This design was run with a modified .lib file in place of the original IHP SG13G2 PDK's. Gate delays, capacitances and power were changed (see the excerpt below), so these are not the results of the original IHP SG13G2. The PDK's .lef, .gds and wire RC files are unchanged.

<file path="config.mk">
export PLATFORM = ihp-sg13g2
export DESIGN_NAME = mem_stage_ctrl_flat
export DESIGN_NICKNAME = d
export VERILOG_FILES = /design/src/rtl/mem_stage_ctrl_if.sv /design/src/rtl/mem_stage_ctrl.sv /design/src/flat_wrapper.sv
export SDC_FILE = /design/constraint.sdc
export NUM_CORES = 1
export LEC_CHECK = 0
export BUFFER_PORTS_ARGS = -buffer_cell sg13g2_buf_2
export CAP_MARGIN = 20
export CORE_UTILIZATION = 47
export CTS_BUF_LIST = sg13g2_buf_8
export DETAILED_ROUTE_END_ITERATION = 7
export GPL_TIMING_DRIVEN = 1
export LIB_FILES = /design/modified/sg13g2_stdcell_typ_1p20V_25C.lib
export PLACE_DENSITY = 0.74
export SYNTH_ARGS = -nofsm -noshare
export SYNTH_HDL_FRONTEND = slang
export SYNTH_SLANG_ARGS = --single-unit
</file>
<file path="constraint.sdc">
create_clock -name clk -period 1.4 [get_ports clk]
set_clock_uncertainty 0.05 [all_clocks]
set_input_delay 0.28 -clock clk [delete_from_list [all_inputs] [get_ports clk]]
set_output_delay 0.28 -clock clk [all_outputs]
set_load 0.02 [all_outputs]
</file>
<file path="src/rtl/mem_stage_ctrl_if.sv">
// mem_stage_ctrl_if -- data-memory request/response bus between the
// memory-stage controller (master) and the data memory (slave).
interface mem_stage_ctrl_if;
   logic        mem_en;
   logic        mem_wr;
   logic [15:0] mem_addr;
   logic [15:0] mem_wdata;
   logic        mem_done;
   logic [15:0] mem_rdata;

   modport master (
      output mem_en,
      output mem_wr,
      output mem_addr,
      output mem_wdata,
      input  mem_done,
      input  mem_rdata
   );

   modport slave (
      input  mem_en,
      input  mem_wr,
      input  mem_addr,
      input  mem_wdata,
      output mem_done,
      output mem_rdata
   );
endinterface

</file>
<file path="src/rtl/mem_stage_ctrl.sv">
// mem_stage_ctrl -- M-stage controller for a variable-latency data memory.
// A load/store in XM issues a single-cycle request, the pipeline is stalled
// until the memory answers (or a 15-cycle wait expires), and the load result
// is presented to the MW pipe for one DONE cycle.
// Optional feature: define MEM_ALIGN_CHECK_EN to reject odd (misaligned)
// addresses without touching memory; without it they are issued unchanged.
module mem_stage_ctrl (
   input  logic                    clk,
   input  logic                    rst_n,
   input  logic                    XM_memRead,
   input  logic                    XM_memWrite,
   input  logic [15:0]             XM_aluOut,
   input  logic [15:0]             XM_writeData,
   mem_stage_ctrl_if.master        mem,
   output logic [15:0]             readData,
   output logic                    stall,
   output logic                    err
);

   localparam logic [3:0] TIMEOUT_LAST = 4'd14;

   typedef enum logic [1:0] {
      IDLE = 2'd0,
      BUSY = 2'd1,
      DONE = 2'd2
   } state_t;

   state_t      state_q, state_d;
   logic [15:0] addr_q, addr_d;
   logic [15:0] wdata_q, wdata_d;
   logic [15:0] rdata_q, rdata_d;
   logic        wr_q, wr_d;
   logic        err_q, err_d;
   logic [3:0]  cnt_q, cnt_d;

   logic        access;
   logic        ready;
   logic        misaligned;
   logic        issue;

   assign access = XM_memRead | XM_memWrite;
   assign ready  = (state_q == IDLE) || (state_q == DONE);

`ifdef MEM_ALIGN_CHECK_EN
   assign misaligned = XM_aluOut[0];
`else
   assign misaligned = 1'b0;
`endif

   // The request is gated by rst_n so nothing is issued while reset is held.
   assign issue = rst_n && ready && access && !misaligned;

   // Next-state logic: request capture, response/timeout handling, fault flag
   always_comb begin
      state_d = state_q;
      addr_d  = addr_q;
      wdata_d = wdata_q;
      rdata_d = rdata_q;
      wr_d    = wr_q;
      err_d   = err_q;
      cnt_d   = cnt_q;
      case (state_q)
         IDLE, DONE: begin
            if (access) begin
               if (misaligned) begin
                  err_d   = 1'b1;
                  rdata_d = 16'h0000;
                  state_d = DONE;
               end else begin
                  addr_d  = XM_aluOut;
                  wdata_d = XM_writeData;
                  wr_d    = XM_memWrite;
                  cnt_d   = 4'd0;
                  state_d = BUSY;
               end
            end else begin
               state_d = IDLE;
            end
         end
         BUSY: begin
            if (mem.mem_done) begin
               rdata_d = wr_q ? 16'h0000 : mem.mem_rdata;
               state_d = DONE;
            end else if (cnt_q == TIMEOUT_LAST) begin
               cnt_d   = cnt_q + 4'd1;
               err_d   = 1'b1;
               rdata_d = 16'h0000;
               state_d = DONE;
            end else begin
               cnt_d   = cnt_q + 4'd1;
            end
         end
         default: begin
            state_d = IDLE;
         end
      endcase
   end

   // State and request registers, cleared asynchronously by reset
   always_ff @(posedge clk or negedge rst_n) begin
      if (!rst_n) begin
         state_q <= IDLE;
         addr_q  <= 16'h0000;
         wdata_q <= 16'h0000;
         rdata_q <= 16'h0000;
         wr_q    <= 1'b0;
         err_q   <= 1'b0;
         cnt_q   <= 4'd0;
      end else begin
         state_q <= state_d;
         addr_q  <= addr_d;
         wdata_q <= wdata_d;
         rdata_q <= rdata_d;
         wr_q    <= wr_d;
         err_q   <= err_d;
         cnt_q   <= cnt_d;
      end
   end

   // Outputs: pass the XM request through in the issue cycle, hold it from registers afterwards
   always_comb begin
      mem.mem_en    = issue;
      mem.mem_wr    = issue ? XM_memWrite  : wr_q;
      mem.mem_addr  = issue ? XM_aluOut    : addr_q;
      mem.mem_wdata = issue ? XM_writeData : wdata_q;
      stall         = (ready && access) || (state_q == BUSY);
      readData      = (state_q == DONE) ? rdata_q : 16'h0000;
      err           = err_q;
   end

endmodule

</file>
<file path="src/flat_wrapper.sv">
// flat-port wrapper written by rule: the top's interface ports become plain ports
module mem_stage_ctrl_flat 
  (clk, rst_n, XM_memRead, XM_memWrite, XM_aluOut, XM_writeData, readData, stall, err, mem_mem_en, mem_mem_wr, mem_mem_addr, mem_mem_wdata, mem_mem_done, mem_mem_rdata);
  mem_stage_ctrl_if mem_i ();
  input  logic clk;
  input  logic rst_n;
  input  logic XM_memRead;
  input  logic XM_memWrite;
  input  logic [15:0] XM_aluOut;
  input  logic [15:0] XM_writeData;
  output logic [15:0] readData;
  output logic stall;
  output logic err;
  output wire logic [$bits(mem_i.mem_en)-1:0] mem_mem_en;
  output wire logic [$bits(mem_i.mem_wr)-1:0] mem_mem_wr;
  output wire logic [$bits(mem_i.mem_addr)-1:0] mem_mem_addr;
  output wire logic [$bits(mem_i.mem_wdata)-1:0] mem_mem_wdata;
  input wire logic [$bits(mem_i.mem_done)-1:0] mem_mem_done;
  input wire logic [$bits(mem_i.mem_rdata)-1:0] mem_mem_rdata;
  assign mem_mem_en = mem_i.mem_en;
  assign mem_mem_wr = mem_i.mem_wr;
  assign mem_mem_addr = mem_i.mem_addr;
  assign mem_mem_wdata = mem_i.mem_wdata;
  assign mem_i.mem_done = mem_mem_done;
  assign mem_i.mem_rdata = mem_mem_rdata;
  mem_stage_ctrl u_core (.clk(clk), .rst_n(rst_n), .XM_memRead(XM_memRead), .XM_memWrite(XM_memWrite), .XM_aluOut(XM_aluOut), .XM_writeData(XM_writeData), .mem(mem_i), .readData(readData), .stall(stall), .err(err));
endmodule
</file>
<file path="ihp-sg13g2_excerpts/config.mk">
# From ihp-sg13g2/config.mk (excerpt)
# A value set with ?= is a default, which the design's own settings replace.
export DONT_USE_CELLS += \
sg13g2_lgcp_1 \
sg13g2_sighold \
sg13g2_slgcp_1 \
sg13g2_dfrbp_2
export IO_PLACER_V ?= Metal2
export IO_PLACER_H ?= Metal3
export MIN_ROUTING_LAYER    ?= Metal2
export MAX_ROUTING_LAYER    ?= Metal5
</file>
<file path="ihp-sg13g2_excerpts/tech.lef">
# From ihp-sg13g2/lef/sg13g2_tech.lef (excerpt)
LAYER Metal1
  TYPE ROUTING ;
  DIRECTION HORIZONTAL ;
  PITCH 0.42 ;
  WIDTH 0.16 ;
END Metal1
LAYER Metal2
  TYPE ROUTING ;
  DIRECTION VERTICAL ;
  PITCH 0.48 ;
  WIDTH 0.20 ;
END Metal2
LAYER Metal3
  TYPE ROUTING ;
  DIRECTION HORIZONTAL ;
  PITCH 0.42 ;
  WIDTH 0.20 ;
END Metal3
LAYER Metal4
  TYPE ROUTING ;
  DIRECTION VERTICAL ;
  PITCH 0.48 ;
  WIDTH 0.20 ;
END Metal4
LAYER Metal5
  TYPE ROUTING ;
  DIRECTION HORIZONTAL ;
  PITCH 0.42 ;
  WIDTH 0.20 ;
END Metal5
# From ihp-sg13g2/lef/sg13g2_stdcell.lef (excerpt)
SITE CoreSite
  CLASS CORE ;
  SIZE 0.48 BY 3.78 ;
END CoreSite
</file>
<file path="ihp-sg13g2_excerpts/setRC.tcl">
# From ihp-sg13g2/setRC.tcl (excerpt)
# Resistance in kohm and capacitance in pF, per um of wire. Final timing uses extracted values instead.
set_layer_rc -layer Metal2 -resistance 2.53519E-03 -capacitance 1.69121E-04
set_layer_rc -layer Metal3 -resistance 1.54329E-03 -capacitance 1.82832E-04
set_layer_rc -layer Metal4 -resistance 6.31424E-04 -capacitance 1.66454E-04
set_layer_rc -layer Metal5 -resistance 6.84051E-04 -capacitance 8.57431E-05
set_wire_rc -signal -resistance 2.07259E-03 -capacitance 1.73072E-04
set_wire_rc -clock -resistance 2.48603E-03 -capacitance 1.44812E-04
</file>
<file path="ihp-sg13g2_excerpts/modified/cells.lib">
/* modified .lib (not the original values) */
/* An excerpt, not the whole library; the values are the modified ones that the flow read. Cells:
   for some kinds of gate, the type with the most instances after synthesis (run 1). It also covers
   part of the worst setup path after synthesis (run 1). Some of that path's arcs have their delay
   table, with only the index points near the path's slews and loads. Of an arc's conditions, only
   those that set its delay on the path are kept. The other tables are samples, cut to their first
   index points. Other cells, attributes and tables are omitted. */
/* /design/modified/sg13g2_stdcell_typ_1p20V_25C.lib (modified) */
library (sg13g2_stdcell_typ_1p20V_25C) {
  delay_model : table_lookup;
  capacitive_load_unit (1,pf);
  leakage_power_unit : "1pW";
  time_unit : "1ns";
  voltage_unit : "1V";
  nom_voltage : 1.2;
  power_lut_template (POWER_7x7ds1) {
    variable_1 : input_transition_time;
    variable_2 : total_output_net_capacitance;
  }
  lu_table_template (TIMING_DELAY_7x7ds1) {
    variable_1 : input_net_transition;
    variable_2 : total_output_net_capacitance;
  }
  power_lut_template (passive_POWER_7x1ds1) {
    variable_1 : input_transition_time;
  }
  cell (sg13g2_a221oi_1) {
    area : 14.5152;
    cell_leakage_power : 165.749;
    pin (Y) {
      direction : "output";
      function : "!((A1*A2)+(B1*B2)+C1)";
      max_capacitance : 0.3;
      timing () {
        related_pin : "A1";
        timing_sense : negative_unate;
        timing_type : combinational;
        cell_rise (TIMING_DELAY_7x7ds1) {
          index_1 ("0.0186, 0.0966, 0.174");
          index_2 ("0.001, 0.0234, 0.039");
          values ( \
            "0.116401, 0.335012, 0.484964", \
            "0.147299, 0.368202, 0.518527", \
            "0.168744, 0.393221, 0.543865" \
          );
        }
      }
    }
    pin (A1) {
      direction : "input";
      capacitance : 0.00305555;
      rise_capacitance : 0.00302949;
      fall_capacitance : 0.00308161;
    }
    pin (A2) {
      direction : "input";
      capacitance : 0.00309254;
      rise_capacitance : 0.00314228;
      fall_capacitance : 0.00304282;
    }
    pin (B1) {
      direction : "input";
      capacitance : 0.00301227;
      rise_capacitance : 0.0030037;
      fall_capacitance : 0.00302084;
    }
    pin (B2) {
      direction : "input";
      capacitance : 0.00311121;
      rise_capacitance : 0.00317781;
      fall_capacitance : 0.00304462;
    }
    pin (C1) {
      direction : "input";
      capacitance : 0.00294158;
      rise_capacitance : 0.00302137;
      fall_capacitance : 0.00286178;
    }
  }
  cell (sg13g2_and2_1) {
    area : 9.072;
    cell_leakage_power : 78.4377;
    pin (X) {
      direction : "output";
      function : "(A*B)";
      max_capacitance : 0.3;
    }
    pin (A) {
      direction : "input";
      capacitance : 0.00266969;
      rise_capacitance : 0.00267159;
      fall_capacitance : 0.00266778;
    }
    pin (B) {
      direction : "input";
      capacitance : 0.00266293;
      rise_capacitance : 0.00271897;
      fall_capacitance : 0.00260688;
    }
  }
  cell (sg13g2_and3_1) {
    area : 12.7008;
    pin (X) {
      direction : "output";
      function : "(A*B*C)";
      max_capacitance : 0.3;
      timing () {
        related_pin : "C";
        timing_sense : positive_unate;
        timing_type : combinational;
        cell_rise (TIMING_DELAY_7x7ds1) {
          index_1 ("0.0186, 0.0966");
          index_2 ("0.001, 0.0234");
          values ( \
            "0.116352, 0.201506", \
            "0.14916, 0.235052" \
          );
        }
      }
    }
    pin (A) {
      direction : "input";
      capacitance : 0.00266251;
      rise_capacitance : 0.00265503;
      fall_capacitance : 0.00266997;
    }
    pin (B) {
      direction : "input";
      capacitance : 0.00264013;
      rise_capacitance : 0.00268436;
      fall_capacitance : 0.0025959;
    }
    pin (C) {
      direction : "input";
      capacitance : 0.0026486;
      rise_capacitance : 0.00270544;
      fall_capacitance : 0.00259177;
    }
  }
  cell (sg13g2_buf_16) {
    area : 45.36;
    pin (X) {
      direction : "output";
      function : "A";
      max_capacitance : 4.8;
      timing () {
        related_pin : "A";
        timing_sense : positive_unate;
        timing_type : combinational;
        cell_rise (TIMING_DELAY_7x7ds1) {
          index_1 ("0.0186, 0.0966, 0.174");
          index_2 ("0.001, 0.3744, 0.624");
          values ( \
            "0.062686, 0.145535, 0.194883", \
            "0.104843, 0.189029, 0.238273", \
            "0.132189, 0.218633, 0.267659" \
          );
        }
      }
    }
    pin (A) {
      direction : "input";
      capacitance : 0.0184139;
      rise_capacitance : 0.0187227;
      fall_capacitance : 0.0181051;
    }
  }
  cell (sg13g2_buf_2) {
    area : 9.072;
    cell_leakage_power : 98.0343;
    pin (X) {
      direction : "output";
      function : "A";
      max_capacitance : 0.6;
    }
    pin (A) {
      direction : "input";
      capacitance : 0.0028288;
      rise_capacitance : 0.00287604;
      fall_capacitance : 0.00278156;
    }
  }
  cell (sg13g2_buf_8) {
    area : 23.5872;
    pin (X) {
      direction : "output";
      function : "A";
      max_capacitance : 2.4;
      timing () {
        related_pin : "A";
        timing_sense : positive_unate;
        timing_type : combinational;
        cell_rise (TIMING_DELAY_7x7ds1) {
          index_1 ("0.0186, 0.0966, 0.174");
          index_2 ("0.001, 0.1872");
          values ( \
            "0.0625748, 0.144156", \
            "0.10492, 0.187818", \
            "0.132469, 0.217567" \
          );
        }
      }
    }
    pin (A) {
      direction : "input";
      capacitance : 0.00925104;
      rise_capacitance : 0.00940556;
      fall_capacitance : 0.00909654;
    }
  }
  cell (sg13g2_dfrbpq_1) {
    area : 48.9888;
    cell_leakage_power : 500.306;
    pin (Q) {
      direction : "output";
      function : "IQ";
      max_capacitance : 0.3;
      timing () {
        related_pin : "CLK";
        timing_sense : non_unate;
        timing_type : rising_edge;
        cell_rise (TIMING_DELAY_7x7ds1) {
          index_1 ("0.0186, 0.0966");
          index_2 ("0.001, 0.0234");
          values ( \
            "0.115671, 0.163951", \
            "0.143473, 0.192179" \
          );
        }
      }
    }
    pin (CLK) {
      direction : "input";
      capacitance : 0.00235423;
      rise_capacitance : 0.00252395;
      fall_capacitance : 0.00215622;
      internal_power () {
        rise_power (passive_POWER_7x1ds1) {
          index_1 ("0.0186, 0.0966, 0.174");
          values ( \
            "0.00596527, 0.00575667, 0.00577093" \
          );
        }
      }
    }
    pin (D) {
      direction : "input";
      capacitance : 0.00120668;
      rise_capacitance : 0.0011981;
      fall_capacitance : 0.00121526;
    }
    pin (RESET_B) {
      direction : "input";
      capacitance : 0.00432366;
      rise_capacitance : 0.0043321;
      fall_capacitance : 0.00431662;
    }
    ff (IQ,IQN) {
      clear : "RESET_B'";
      clocked_on : "CLK";
      next_state : "D";
    }
  }
  cell (sg13g2_inv_1) {
    area : 5.4432;
    cell_leakage_power : 32.1316;
    pin (Y) {
      direction : "output";
      function : "!(A)";
      max_capacitance : 0.3;
      timing () {
        related_pin : "A";
        timing_sense : negative_unate;
        timing_type : combinational;
        cell_rise (TIMING_DELAY_7x7ds1) {
          index_1 ("0.0186, 0.0966");
          index_2 ("0.001, 0.0234, 0.039");
          values ( \
            "0.0166574, 0.0687665, 0.103791", \
            "0.0322651, 0.103177, 0.139597" \
          );
        }
      }
    }
    pin (A) {
      direction : "input";
      capacitance : 0.00295347;
      rise_capacitance : 0.00300678;
      fall_capacitance : 0.00290018;
    }
  }
  cell (sg13g2_mux2_1) {
    area : 18.144;
    cell_leakage_power : 120.706;
    pin (X) {
      direction : "output";
      function : "(!S*A0)+(S*A1)";
      max_capacitance : 0.3;
      timing () {
        related_pin : "S";
        timing_sense : negative_unate;
        timing_type : combinational;
        when : "(A0 * !A1)";
        cell_fall (TIMING_DELAY_7x7ds1) {
          index_1 ("0.0186, 0.0966, 0.174");
          index_2 ("0.001, 0.0234");
          values ( \
            "0.130291, 0.192403", \
            "0.161672, 0.223717", \
            "0.18167, 0.243604" \
          );
        }
      }
      internal_power () {
        related_pin : "S";
        rise_power (POWER_7x7ds1) {
          index_1 ("0.0186, 0.0966, 0.174");
          index_2 ("0.001, 0.0234, 0.039");
          values ( \
            "0.00535529, 0.00557985, 0.00559607", \
            "0.0053014, 0.00551457, 0.00554903", \
            "0.005283, 0.00545439, 0.00549073" \
          );
        }
      }
    }
    pin (A0) {
      direction : "input";
      capacitance : 0.00297519;
      rise_capacitance : 0.00302062;
      fall_capacitance : 0.00292975;
    }
    pin (A1) {
      direction : "input";
      capacitance : 0.00308653;
      rise_capacitance : 0.00313178;
      fall_capacitance : 0.00304128;
    }
    pin (S) {
      direction : "input";
      capacitance : 0.00540383;
      rise_capacitance : 0.00545335;
      fall_capacitance : 0.00535431;
    }
  }
  cell (sg13g2_nand2_1) {
    area : 7.2576;
    cell_leakage_power : 64.9965;
    pin (Y) {
      direction : "output";
      function : "!(A*B)";
      max_capacitance : 0.3;
      timing () {
        related_pin : "A";
        timing_sense : negative_unate;
        timing_type : combinational;
        cell_rise (TIMING_DELAY_7x7ds1) {
          index_1 ("0.0186, 0.0966, 0.174");
          index_2 ("0.001, 0.0234, 0.039");
          values ( \
            "0.0231724, 0.0885975, 0.132698", \
            "0.0445797, 0.132103, 0.177777", \
            "0.0552629, 0.166574, 0.217703" \
          );
        }
      }
    }
    pin (A) {
      direction : "input";
      capacitance : 0.00346312;
      rise_capacitance : 0.00351317;
      fall_capacitance : 0.00341306;
    }
    pin (B) {
      direction : "input";
      capacitance : 0.00357374;
      rise_capacitance : 0.00371524;
      fall_capacitance : 0.00343224;
    }
  }
  cell (sg13g2_nor2b_1) {
    area : 9.072;
    cell_leakage_power : 135.468;
    pin (Y) {
      direction : "output";
      function : "!(A+!B_N)";
      max_capacitance : 0.3;
      timing () {
        related_pin : "A";
        timing_sense : negative_unate;
        timing_type : combinational;
        cell_rise (TIMING_DELAY_7x7ds1) {
          index_1 ("0.0186, 0.0966, 0.174");
          index_2 ("0.001, 0.0234, 0.039");
          values ( \
            "0.04168, 0.198344, 0.304742", \
            "0.0687398, 0.239965, 0.346499", \
            "0.0833272, 0.279426, 0.387641" \
          );
        }
      }
    }
    pin (A) {
      direction : "input";
      capacitance : 0.00330353;
      rise_capacitance : 0.00338704;
      fall_capacitance : 0.00322003;
    }
    pin (B_N) {
      direction : "input";
      capacitance : 0.0025605;
      rise_capacitance : 0.00259463;
      fall_capacitance : 0.00252639;
    }
  }
  cell (sg13g2_o21ai_1) {
    area : 9.072;
    cell_leakage_power : 86.1152;
    pin (Y) {
      direction : "output";
      function : "!((A1+A2)*B1)";
      max_capacitance : 0.3;
      timing () {
        related_pin : "A1";
        timing_sense : negative_unate;
        timing_type : combinational;
        cell_rise (TIMING_DELAY_7x7ds1) {
          index_1 ("0.0186, 0.0966, 0.174");
          index_2 ("0.001, 0.0234");
          values ( \
            "0.0601573, 0.201264", \
            "0.0858135, 0.230429", \
            "0.102496, 0.255389" \
          );
        }
      }
      internal_power () {
        related_pin : "B1";
        rise_power (POWER_7x7ds1) {
          index_1 ("0.0186, 0.0966, 0.174");
          index_2 ("0.001, 0.0234, 0.039");
          values ( \
            "0.00148448, 0.00193465, 0.00192797", \
            "0.00135005, 0.00172776, 0.00176192", \
            "0.00148002, 0.00160096, 0.00172048" \
          );
        }
      }
    }
    pin (A1) {
      direction : "input";
      capacitance : 0.00343898;
      rise_capacitance : 0.00353346;
      fall_capacitance : 0.0033445;
    }
    pin (A2) {
      direction : "input";
      capacitance : 0.00340741;
      rise_capacitance : 0.00359809;
      fall_capacitance : 0.00321673;
    }
    pin (B1) {
      direction : "input";
      capacitance : 0.00327382;
      rise_capacitance : 0.00336561;
      fall_capacitance : 0.00318203;
    }
  }
  cell (sg13g2_or2_2) {
    area : 10.8864;
    pin (X) {
      direction : "output";
      function : "(A+B)";
      max_capacitance : 0.6;
      timing () {
        related_pin : "A";
        timing_sense : positive_unate;
        timing_type : combinational;
        cell_rise (TIMING_DELAY_7x7ds1) {
          index_1 ("0.0186, 0.0966");
          index_2 ("0.001, 0.0468");
          values ( \
            "0.0725694, 0.150624", \
            "0.117853, 0.196745" \
          );
        }
      }
    }
    pin (A) {
      direction : "input";
      capacitance : 0.00309467;
      rise_capacitance : 0.00307991;
      fall_capacitance : 0.00310945;
    }
    pin (B) {
      direction : "input";
      capacitance : 0.00287737;
      rise_capacitance : 0.0029434;
      fall_capacitance : 0.00281134;
    }
  }
  cell (sg13g2_or4_1) {
    area : 14.5152;
    cell_leakage_power : 80.6709;
    pin (X) {
      direction : "output";
      function : "(A+B+C+D)";
      max_capacitance : 0.3;
    }
    pin (A) {
      direction : "input";
      capacitance : 0.00326069;
      rise_capacitance : 0.00327729;
      fall_capacitance : 0.0032441;
    }
    pin (B) {
      direction : "input";
      capacitance : 0.00314641;
      rise_capacitance : 0.00319064;
      fall_capacitance : 0.0031022;
    }
    pin (C) {
      direction : "input";
      capacitance : 0.00310513;
      rise_capacitance : 0.00316937;
      fall_capacitance : 0.00304091;
    }
    pin (D) {
      direction : "input";
      capacitance : 0.00300169;
      rise_capacitance : 0.00313308;
      fall_capacitance : 0.00287029;
    }
  }
}
</file>
# results with the modified .lib
# --- Yosys cells after proc, flatten, opt, wreduce, memory -nomap -nowiden ---
# Cells that the tools add are included.
totals:
  reg_bits: 56
  input_bits: 53
  output_inout_bits: 52
  word_cells: 43
classes:
  add_sub_neg: 1
  n_eq_ne: 6
  mux: 14
  bitwise: 2
  n_reduce_logical: 13
op_table:
  columns: ["op", "n"]
  rows:
  - ["$mux 16", 6]
  - ["$mux 4", 2]
  - ["$pmux 4 s2", 1]
  - ["$reduce_and 3->1", 2]
  - ["$add 4x1->4 const B", 1]
  - ["$eq 4x4->1 const B", 1]
  - ["$mux 2", 2]
  - ["$pmux 2 s2", 1]
  - ["$reduce_and 2->1", 2]
  - ["$reduce_bool 2->1", 2]
  - ["$logic_and 1x1->1", 3]
  - ["$ne 3x2->1 const B", 1]
  - ["$eq 2x1->1 const B", 1]
  - ["$eq 2x2->1 const B", 1]
  - ["$logic_not 2->1", 1]
  - ["$logic_or 1x1->1", 2]
  - ["$mux 1", 2]
  - ["$ne 2x1->1 const B", 1]
  - ["$ne 2x2->1 const B", 1]
  - ["$reduce_or 2->1", 1]
  - ["$not 1->1", 1]
  - ["$or 1x1->1", 1]

# --- Longest topological paths before layout ---
# Gate-level depths: netlist (run 1).
logic_depth:
  word_depth: 5
  depth_mapped: 5
  mapped_depth_nobuf: 3

# --- Worst setup path after synthesis (run 1) ---
# No wires, ideal clock.
synth_path:
  kind: "input to output"
  startpoint: "in XM_memWrite"
  endpoint: "out mem_mem_addr[10]"
  arrival_time_ps: 947
  t_required_ps: 1070
  setup_slack_ps: 123
  cell_stages: 5
  n_path_buf: 2
  cell_sequence: "or2_2 -> and3_1 -> buf_8 -> buf_16 -> mux2_1"
synth_between:
  elab_chain_len: 3
synth_rtl:
  columns: ["item", "line_no", "source"]
  rows:
  - ["start, declared", "flat_wrapper.sv:8", "input logic XM_memWrite;"]
  - ["$or 1x1->1", "mem_stage_ctrl.sv:41", "assign access = XM_memRead | XM_memWrite;"]
  - ["$logic_and 1x1->1", "mem_stage_ctrl.sv:51", "assign issue = rst_n && ready && access && !misaligned;"]
  - ["via mem_mem_en", "flat_wrapper.sv:14", "output wire logic [$bits(mem_i.mem_en)-1:0] mem_mem_en;"]
  - ["$mux 16", "mem_stage_ctrl.sv:124", "mem.mem_addr = issue ? XM_aluOut : addr_q;"]
  - ["end, declared", "flat_wrapper.sv:16", "output wire logic [$bits(mem_i.mem_addr)-1:0] mem_mem_addr;"]
# The timed path passes the listed nets, and every way through them passes these cells.

# --- Final worst setup path (run 1) ---
layout_path:
  startpoint: "in XM_memRead"
  endpoint: "out mem_mem_wdata[9]"
layout_between:
  elab_chain_len: 3
layout_rtl:
  columns: ["item", "line_no", "source"]
  rows:
  - ["start, declared", "flat_wrapper.sv:7", "input logic XM_memRead;"]
  - ["$or 1x1->1", "mem_stage_ctrl.sv:41", null]
  - ["$logic_and 1x1->1", "mem_stage_ctrl.sv:51", null]
  - ["$mux 16", "mem_stage_ctrl.sv:125", "mem.mem_wdata = issue ? XM_writeData : wdata_q;"]
  - ["end, declared", "flat_wrapper.sv:17", "output wire logic [$bits(mem_i.mem_wdata)-1:0] mem_mem_wdata;"]
# Every way passes these cells.

# --- Use of the excerpt's cells after synthesis (run 1) ---
synth_cell_usage:
  columns: ["cell_type", "n", "area_um2"]
  rows:
  - ["mux2_1", 67, 1215.6]
  - ["dfrbpq_1", 56, 2743.4]
  - ["nand2_1", 21, 152.4]
  - ["o21ai_1", 19, 172.4]
  - ["and2_1", 18, 163.3]
  - ["nor2b_1", 17, 154.2]
  - ["buf_2", 7, 63.5]
  - ["buf_16", 6, 272.2]
  - ["inv_1", 5, 27.2]
  - ["buf_8", 2, 47.2]
  - ["a221oi_1", 2, 29.0]
  - ["or4_1", 2, 29.0]
  - ["and3_1", 1, 12.7]
  - ["or2_2", 1, 10.9]
  - ["types not in the excerpt (11)", 53, 515.3]
  - ["all cells", 277, 5608.3]

# --- Worst setup path after synthesis (run 1), arc by arc ---
# No wires, ideal clock.
synth_path_start:
  kind: "input to output"
  port_arrival_ns: 0.2800
synth_path_arcs:
  columns: ["cell_type", "arc", "edges", "input_slew_ns", "load_cap_pF", "cell_delay_ns", "t_out_ns"]
  rows:
  - ["or2_2", "A->X", "rise->rise", 0.0000, 0.0187, 0.0918, 0.3718]
  - ["and3_1", "C->X", "rise->rise", 0.0552, 0.0094, 0.1638, 0.5356]
  - ["buf_8", "A->X", "rise->rise", 0.0645, 0.0780, 0.1215, 0.6572]
  - ["buf_16", "A->X", "rise->rise", 0.0595, 0.0691, 0.1000, 0.7572]
  - ["mux2_1", "S->X", "rise->fall", 0.0366, 0.0200, 0.1902, 0.9474]
synth_capture:
  arrival_time_ns: 0.9474
  t_required_ns: 1.0700
  setup_slack_ns: 0.1226

# results with the modified .lib
==> flow_summary.yaml, run 1 <==
cts:
  cts_sinks: 56
  cts-buffers-inserted: 9
  postCtsSetupBuffers: 0
  cts_max_level: 3
  path_clk_slew_ns: 0.03
  clock_tree.root_cell: "buf_8"
  cts_tree: "built"
  cts_buffer_depth: 2
  clock_latency_ns: 0.20
drt:
  dr.pass1.iters: 4
  finalWirelength_um: 10930
  drtIter0Drc: 128
  route.metal3.wl_um: 4407
  drc_errors: 0
  postRouteAntennaNets: 0
  wire_per_inst_um: 26.46
  vias: 2433
  route.metal4.wl_um: 127
  viasPerCell: 5.891
  wl_metal2_um: 6395
sta:
  finalHoldViolCount: 0
  grt_setup_unrepaired: "true"
  fin_crit_ns: 1.415
  period_share_pct: 101.1
  setup-violations-final: 4
  relSlewSlack_pct: 90.61
  fin_ws_ns: -0.01513
  slew_violations: 0
  worstMarginPinSlew_ns: 0.2354
  max_clock_freq_mhz: 706.6
  drv_fanout: 0
setup_path:
  arrival_ns: 1.09
  max_stage_delay_ns: 0.15
  crit_fanout: 5
  timing.rr.start: "u_core.cnt_q[0]"
  cp_top_family: "buffers and inverters"
  start_kind: "primary input"
  crit_chain: "buf_16 -> or2_2 -> and3_1 -> buf_8 -> buf_8 -> mux2_1 -> buf_2"
  cp_slowest_cell: "or2_2"
  cp-end-kind: "output port"
  crit_type: "primary input to output port"
  cp_common_cell: "buf_8"
  cp.required_ns: 1.07
  crit_buf_inv: 4
  crit_start: "XM_memRead"
placed_design:
  dp_slack_ns: -0.04633
  port_buffers: 104
  hpwl_um: 8734
  gp_congestion: 0.5293
  dp.cells: 404
  dpl_cell_area_mm2: 0.006601
power_and_ir_drop:
  power.leakage_nw: 191.7
  max-vdd-ir-drop_uv: 9749
  pwr_density_cell_mw_per_mm2: 729.6
global_route:
  overflow: 0
  grt_antenna_before_repair: 0
  grt_max_degree: 9
  grt_first_pass_wirelength_um: 17320
  grt_pass1_vias: 2616
  grt.total_usage_pct: 7.159
logic_synthesis:
  synth_xor_area_share_pct: 0
  ys_ff_latch: 56
  synthDistinctLibCells: 25
  netlist_area_mm2: 0.005608
  synth_comb_area_leader: "multiplexers"
  muxShareOfSynthArea_pct: 21.68
  synth_compound_area_share_pct: 4.173
  yosysSeqAreaShare_pct: 48.92
  synthCells: 277
  avgSynthCellArea_um2: 20.25
  synthSimpleGateAreaFrac_pct: 17.15
  ys.warnings.count: 1
  syn_nets: 330
floorplanning:
  ios: 105
  die_area_mm2: 0.02080
  core_mm2: 0.01153
  die_x_um: 144.2
  row_count: 28
  die_h_um: 144.2
  start_util_pct: 48.63
  nWellTaps: 0
layout:
  area_growth_pct: 25.30
  final_nets: 468
  fin_area_mm2: 0.007027
  fin_cells: 413
  diodes: 0
  drive_gt1_share_pct: 32.45
  post-route-util_pct: 60.93
outcome:
  violations: "negative setup slack"
  run_status: "finished with violations"
run:
  cap_viol_max_count: 0
worst_hold_path:
  hold_class: "register to register"
  hold_start: "u_core.err"
-- per-layer routing --
metal   up-vias  GRT usage [%]  share of wire, %
Metal1     1297              -                 -
Metal2     1106          19.54                59
Metal3       30          10.27                40
Metal4        0              0               1.2
Metal5        -              0                 0
-- kinds of logic (layout without fill, tap and decap cells) --
family                 after synthesis  in the layout
DFF                                 56             56
muxes                               67             67
and+or+nand+nor                    104            104
buffers and inverters               26            162
AOI/OAI and AO/OA                   24             24
-- flip-flops by register name (all words and copies together), names as in the netlist --
signal,cells
u_core.state_q,2
u_core.wdata_q,16
u_core.cnt_q,4
u_core.err,1
u_core.rdata_q,16
u_core.addr_q,16
u_core.wr_q,1
-- cells in the mapped netlist --
library cell | count | area, um2
a221oi_1 | 2 | 29.03
nand3b_1 | 2 | 25.40
buf_2 | 7 | 63.50
nor2b_2 | 1 | 12.70
nor2b_1 | 17 | 154.2
or4_1 | 2 | 29.03
mux2_1 | 67 | 1216
nand4_1 | 16 | 174.2
and2_1 | 18 | 163.3
nand2b_1 | 3 | 27.22
a21oi_1 | 1 | 9.072
nand3_1 | 19 | 172.4
nor2_1 | 2 | 14.52
buf_8 | 2 | 47.17
a21o_1 | 1 | 12.70
or2_2 | 1 | 10.89
buf_16 | 6 | 272.2
o21ai_1 | 19 | 172.4
or3_1 | 1 | 12.70
a22oi_1 | 1 | 10.85
and3_1 | 1 | 12.70
nand2_1 | 21 | 152.4
buf_1 | 6 | 43.55
dfrbpq_1 | 56 | 2743
inv_1 | 5 | 27.22
-- metrics by stage --
stage	hold WS [ns]	power, W	TNS, ns
2_1_floorplan	0.1856	0.003591	0
3_3_place_gp	0.1793	0.004234	-0.3400
5_1_grt	0.1892	0.005501	-1.217
3_5_place_dp	0.1757	0.004290	-0.5284
4_1_cts	0.1846	0.005049	-0.05905
6_report	0.1828	0.005127	-0.02945
-- report_power, final --
part	internal (W)	total, W	switching (W)
clock network	0.000359	0.000701	0.000342
logic	0.00108	0.00237	0.00129
registers	0.00174	0.00206	0.000320
-- layout by cell type, fill, tap and decap left out, types with 3 or more instances in the layout --
cell type	instances
buf_1	29
mux2_1	66
buf_2	102
nand4_1	16
dfrbpq_1	55
buf_8	22
nor2b_1	16
buf_16	4
nand2b_1	3
nand2_1	21
inv_1	4
and2_1	18
nand3_1	19
o21ai_1	19
-- final cells by class --
class / count / area, um2
inverters: 5 / 29.03
multi-input cells: 195 / 2417
clock buffers: 9 / 212.3
flip-flops and latches: 56 / 2745
fillers: 589 / 4505
repair buffers: 148 / 1624
-- worst paths after layout --
check	to	slack [ns]	cells past startpoint
setup / recovery	mem_mem_wdata[9]	-0.02	7
hold / removal	u_core.err	0.18	1
setup reg to reg	u_core.rdata_q[8]	0.39	4
hold reg to reg	u_core.err	0.18	1
max in group asynchronous	u_core.addr_q[3]	0.28	4
min in group asynchronous	u_core.rdata_q[5]	0.44	2
-- timing repair --
item	in CTS	in global routing
pin swaps	2	1
endpoints found under the setup margin	33	47
gates resized for setup	8	9
hold buffers	0	0
Note: power is estimated with default switching activity, not from simulation.
==> run 2: changes to the inputs <==
--- a/config.mk
+++ b/config.mk
@@ -10,7 +10,6 @@
 export CORE_UTILIZATION = 47
 export CTS_BUF_LIST = sg13g2_buf_8
 export DETAILED_ROUTE_END_ITERATION = 7
-export GPL_TIMING_DRIVEN = 1
 export LIB_FILES = /design/modified/sg13g2_stdcell_typ_1p20V_25C.lib
 export PLACE_DENSITY = 0.74
 export SYNTH_ARGS = -nofsm -noshare
==> constraint.sdc (replaced) <==
create_clock -name clk -period 1.5 [get_ports clk]
set_clock_uncertainty 0.05 [all_clocks]
set_input_delay 0.3 -clock clk [delete_from_list [all_inputs] [get_ports clk]]
set_output_delay 0.3 -clock clk [all_outputs]
set_load 0.02 [all_outputs]
# results with the modified .lib
==> flow_summary.yaml, run 2 (same netlist as run 1, synthesis figures left out) <==
floorplanning:
  die_x_um: 144.2
  die_h_um: 144.2
  ios: 105
  die_area_mm2: 0.02080
  core_mm2: 0.01153
  start_util_pct: 48.63
  row_count: 28
  nWellTaps: 0
drt:
  viasPerCell: 5.734
  route.metal4.wl_um: 56
  postRouteAntennaNets: 0
  wire_per_inst_um: 26.27
  dr.pass1.iters: 4
  drtIter0Drc: 104
  vias: 2391
  drc_errors: 0
  wl_metal2_um: 6555
  route.metal3.wl_um: 4342
  finalWirelength_um: 10950
layout:
  nFillCells: 594
  diodes: 0
  most-common-layout-cells: "buf_2, mux2_1, dfrbpq_1"
  regArea_mm2: 0.002745
  top_regs: "u_core.addr_q (16), u_core.rdata_q (16), u_core.wdata_q (16)"
  multi_input_area_mm2: 0.002415
  final_common_cell: "buf_2"
  area_growth_pct: 25.11
  drive_gt1_share_pct: 32.37
  final_nets: 472
setup_path:
  crit_type: "primary input to output port"
  cp-end-kind: "output port"
  rr_endpoint: "u_core.rdata_q[7]"
  arrival_ns: 1.12
  start_kind: "primary input"
  r2r_setup_slack_ns: 0.47
  timing.rr.start: "u_core.state_q[0]"
  crit_fanout: 8
  reg2regPathDepth: 4
  cp.required_ns: 1.15
cts:
  cts_sinks: 56
  cts_tree: "built"
  clock_latency_ns: 0.19
  path_clk_slew_ns: 0.03
  cts-buffers-inserted: 9
  cts_buffer_depth: 2
  cts_max_level: 3
  clock_tree.root_cell: "buf_8"
  holdBufCountCts: 0
worst_hold_path:
  worstHoldEndpoint: "u_core.err"
  hold_class: "register to register"
  hold_start: "u_core.err"
  min_delay_path_depth: 1
run:
  cap_viol_max_count: 0
global_route:
  grt.total_usage_pct: 7.221
  grt_first_pass_wirelength_um: 17530
  overflow: 0
  grt_max_degree: 9
  grt_pass1_vias: 2686
  grt_antenna_before_repair: 0
sta:
  max_clock_freq_mhz: 682.5
  relSlewSlack_pct: 89.88
  setup-violations-final: 0
  whs_ns: 0.1865
  worstMarginPinSlew_ns: 0.2539
  grt_setup_unrepaired: "true"
  period_share_pct: 97.69
  setup-tns-final_ns: 0
  slew_violations: 0
  finalHoldViolCount: 0
  fin_crit_ns: 1.465
  drv_fanout: 0
placed_design:
  hpwl_um: 8877
  gp_congestion: 0.5294
  port_buffers: 104
outcome:
  run_status: "completed"
power_and_ir_drop:
  pwr_density_cell_mw_per_mm2: 672.7
  max-vdd-ir-drop_uv: 6794
  power.leakage_nw: 190.7
  p_total_w: 0.004720
run 2: worst max path at each step:
| stage | startpoint | end | cells past startpoint | slack (ns) |
|---|---|---|---|---|
| CTS | XM_memWrite | mem_mem_addr[12] | 7 | -0.01 |
| floorplan | XM_memWrite | mem_mem_addr[10] | 5 | 0.18 |
| finish | XM_memRead | mem_mem_wdata[15] | 7 | 0.03 |
| global placement | XM_memWrite | mem_mem_wdata[7] | 7 | -0.03 |
| global route | XM_memWrite | mem_mem_addr[6] | 7 | -0.01 |
| detailed placement | XM_memWrite | mem_mem_addr[12] | 7 | -0.06 |
run 2: final cells by class:
type / instances / share of cell area (%)
clock buffer: 9 / 3.026
sequential: 56 / 39.13
multi-input combinational: 195 / 34.42
inverter: 5 / 0.4138
timing repair buffer: 152 / 23.02
run 2: power breakdown:
part / switching, W / internal [W] / total (W)
Combinational: 0.00120 / 0.000959 / 0.00216
Clock: 0.000308 / 0.000334 / 0.000642
Sequential: 0.000301 / 0.00162 / 0.00192
Total: 0.00181 / 0.00291 / 0.00472
run 2: metrics by stage:
step | util [%] | area, um2 | setup WS (ns) | cells
floorplan | - | 5608 | 0.1826 | 277
global placement | 57.25 | 6603 | -0.02584 | 406
detailed placement | 57.25 | 6603 | -0.05645 | 406
CTS | 59.44 | 6855 | -0.01181 | 416
global route | 60.84 | 7016 | -0.01287 | 417
finish | 60.84 | 7016 | 0.03472 | 417
run 2: critical path: stages:
cell	delay [ns]
buf_16	0.05
or2_2	0.09
and3_1	0.16
buf_8	0.14
buf_16	0.10
mux2_1	0.16
buf_2	0.12
run 2: layer usage:
metal | up-vias | global-route usage [%] | share of wire, %
Metal5 | - | 0 | 0
Metal4 | 0 | 0 | 0.51
Metal3 | 16 | 10.43 | 40
Metal2 | 1065 | 19.61 | 60
Metal1 | 1310 | - | -
run 2: timing repair:
action,4_1_cts,5_1_grt
endpoints found under the setup margin,17,45
pin swaps,0,2
setup buffers,1,1
resized for setup,3,14
==> run 3: changes to the inputs <==
--- a/config.mk
+++ b/config.mk
@@ -7,11 +7,13 @@
 export LEC_CHECK = 0
 export BUFFER_PORTS_ARGS = -buffer_cell sg13g2_buf_2
 export CAP_MARGIN = 20
-export CORE_UTILIZATION = 47
+export CELL_PAD_IN_SITES_DETAIL_PLACEMENT = 1
+export CELL_PAD_IN_SITES_GLOBAL_PLACEMENT = 1
+export CORE_UTILIZATION = 43
 export CTS_BUF_LIST = sg13g2_buf_8
 export DETAILED_ROUTE_END_ITERATION = 7
 export LIB_FILES = /design/modified/sg13g2_stdcell_typ_1p20V_25C.lib
-export PLACE_DENSITY = 0.74
+export PLACE_DENSITY_LB_ADDON = 0.1
 export SYNTH_ARGS = -nofsm -noshare
 export SYNTH_HDL_FRONTEND = slang
 export SYNTH_SLANG_ARGS = --single-unit
==> constraint.sdc (replaced) <==
create_clock -name clk -period 1.65 [get_ports clk]
set_clock_uncertainty 0.05 [all_clocks]
set_input_delay 0.33 -clock clk [delete_from_list [all_inputs] [get_ports clk]]
set_output_delay 0.33 -clock clk [all_outputs]
set_load 0.02 [all_outputs]
# results with the modified .lib
==> flow_summary.yaml, run 3 (same netlist as run 1, synthesis figures left out) <==
sta:
  fin_ws_ns: 0.07209
  relSlewSlack_pct: 90.32
  whs_ns: 0.2023
  worstMarginPinSlew_ns: 0.2427
  fin_crit_ns: 1.578
  setup-tns-final_ns: 0
  period_share_pct: 95.63
  grt_setup_unrepaired: "false"
  setup-violations-final: 0
  slew_violations: 0
  finalHoldViolCount: 0
  max_clock_freq_mhz: 633.7
  drv_fanout: 0
drt:
  drtIter0Drc: 103
  postRouteAntennaNets: 0
  vias: 2439
  wl_metal2_um: 6563
  dr.max_layer_used: "Metal5"
  dr.pass1.iters: 4
  route.metal3.wl_um: 5106
  finalWirelength_um: 11710
  drc_errors: 0
  wire_per_inst_um: 28.56
  viasPerCell: 5.949
  route.metal4.wl_um: 38
setup_path:
  arrival_ns: 1.20
  rr_endpoint: "u_core.wdata_q[6]"
  crit_fanout: 8
  r2r_setup_slack_ns: 0.59
  crit_type: "primary input to output port"
  timing.rr.start: "u_core.state_q[0]"
  start_kind: "primary input"
  cp.required_ns: 1.27
  reg2regPathDepth: 4
  cp-end-kind: "output port"
power_and_ir_drop:
  p_total_w: 0.004206
  max-vdd-ir-drop_uv: 11630
  power.leakage_nw: 206.3
  pwr_density_cell_mw_per_mm2: 624.3
global_route:
  grt_pass1_vias: 2786
  grt.total_usage_pct: 7.369
  overflow: 0
  grt_antenna_before_repair: 0
  grt_max_degree: 9
  grt_first_pass_wirelength_um: 18410
placed_design:
  dp_slack_ns: 0.06906
  gp_congestion: 0.5190
  dp.cells: 401
  port_buffers: 104
  hpwl_um: 9459
layout:
  fin_cells: 410
  diodes: 0
  drive_gt1_share_pct: 30.00
  regArea_mm2: 0.002743
  area_growth_pct: 20.12
  most-common-layout-cells: "buf_2, mux2_1, dfrbpq_1"
  nFillCells: 804
  top_regs: "u_core.addr_q (16), u_core.rdata_q (16), u_core.wdata_q (16)"
  multi_input_area_mm2: 0.002411
  final_common_cell: "buf_2"
  final_nets: 465
floorplanning:
  die_area_mm2: 0.02226
  start_util_pct: 44.97
  die_x_um: 149.2
  nWellTaps: 0
  die_h_um: 149.2
  row_count: 29
  ios: 105
  core_mm2: 0.01247
run:
  cap_viol_max_count: 0
worst_hold_path:
  hold_start: "u_core.wdata_q[1]"
  hold_class: "register to register"
  min_delay_path_depth: 1
  worstHoldEndpoint: "u_core.wdata_q[1]"
cts:
  postCtsSetupBuffers: 0
  cts_max_level: 3
  holdBufCountCts: 0
  clock_latency_ns: 0.20
  cts_tree: "built"
  cts-buffers-inserted: 9
  ctsResizeCount: 0
  cts_sinks: 56
  cts_buffer_depth: 2
  clock_tree.root_cell: "buf_8"
  path_clk_slew_ns: 0.03
outcome:
  run_status: "completed"
[run 3: cell count changes in the layout (fill, tap and decap cells not counted), sizes merged]
cell,change
buf,-7
[run 3: power breakdown]
part           internal [W]  switching (W)
clock network      0.000304       0.000300
registers           0.00147       0.000272
logic              0.000771        0.00109
total               0.00255        0.00166
[run 3: final cells by class]
type	instances	area share (%)
sequential	56	40.72
timing repair buffer	145	19.93
inverter	5	0.4040
multi-input combinational	195	35.79
clock buffer	9	3.151
[run 3: metal layers]
layer	track usage (%)	up-vias
Metal1	-	1291
Metal2	18.55	1128
Metal3	11.68	18
Metal4	0	2
Metal5	0	-
[run 3: worst max-delay path: stages]
cell	delay, ns
buf_2	0.07
or2_2	0.09
and3_1	0.20
buf_8	0.14
buf_8	0.10
mux2_1	0.15
buf_2	0.11
[run 3: stage by stage]
| step | instance area, um2 | util, % |
|---|---|---|
| floorplan | 5608 | - |
| global placement | 6525 | 52.32 |
| detailed placement | 6525 | 52.32 |
| CTS | 6737 | 54.02 |
| global route | 6737 | 54.02 |
| finish | 6737 | 54.02 |
[run 3: worst max-delay path by stage]
stage,start,to,slack [ns]
floorplan,XM_memWrite,mem_mem_addr[10],0.27
global placement,XM_memWrite,mem_mem_addr[9],0.09
detailed placement,XM_memWrite,mem_mem_wdata[1],0.07
CTS,XM_memWrite,mem_mem_wdata[1],0.06
global route,XM_memWrite,mem_mem_addr[9],0.02
finish,XM_memWrite,mem_mem_wdata[10],0.07
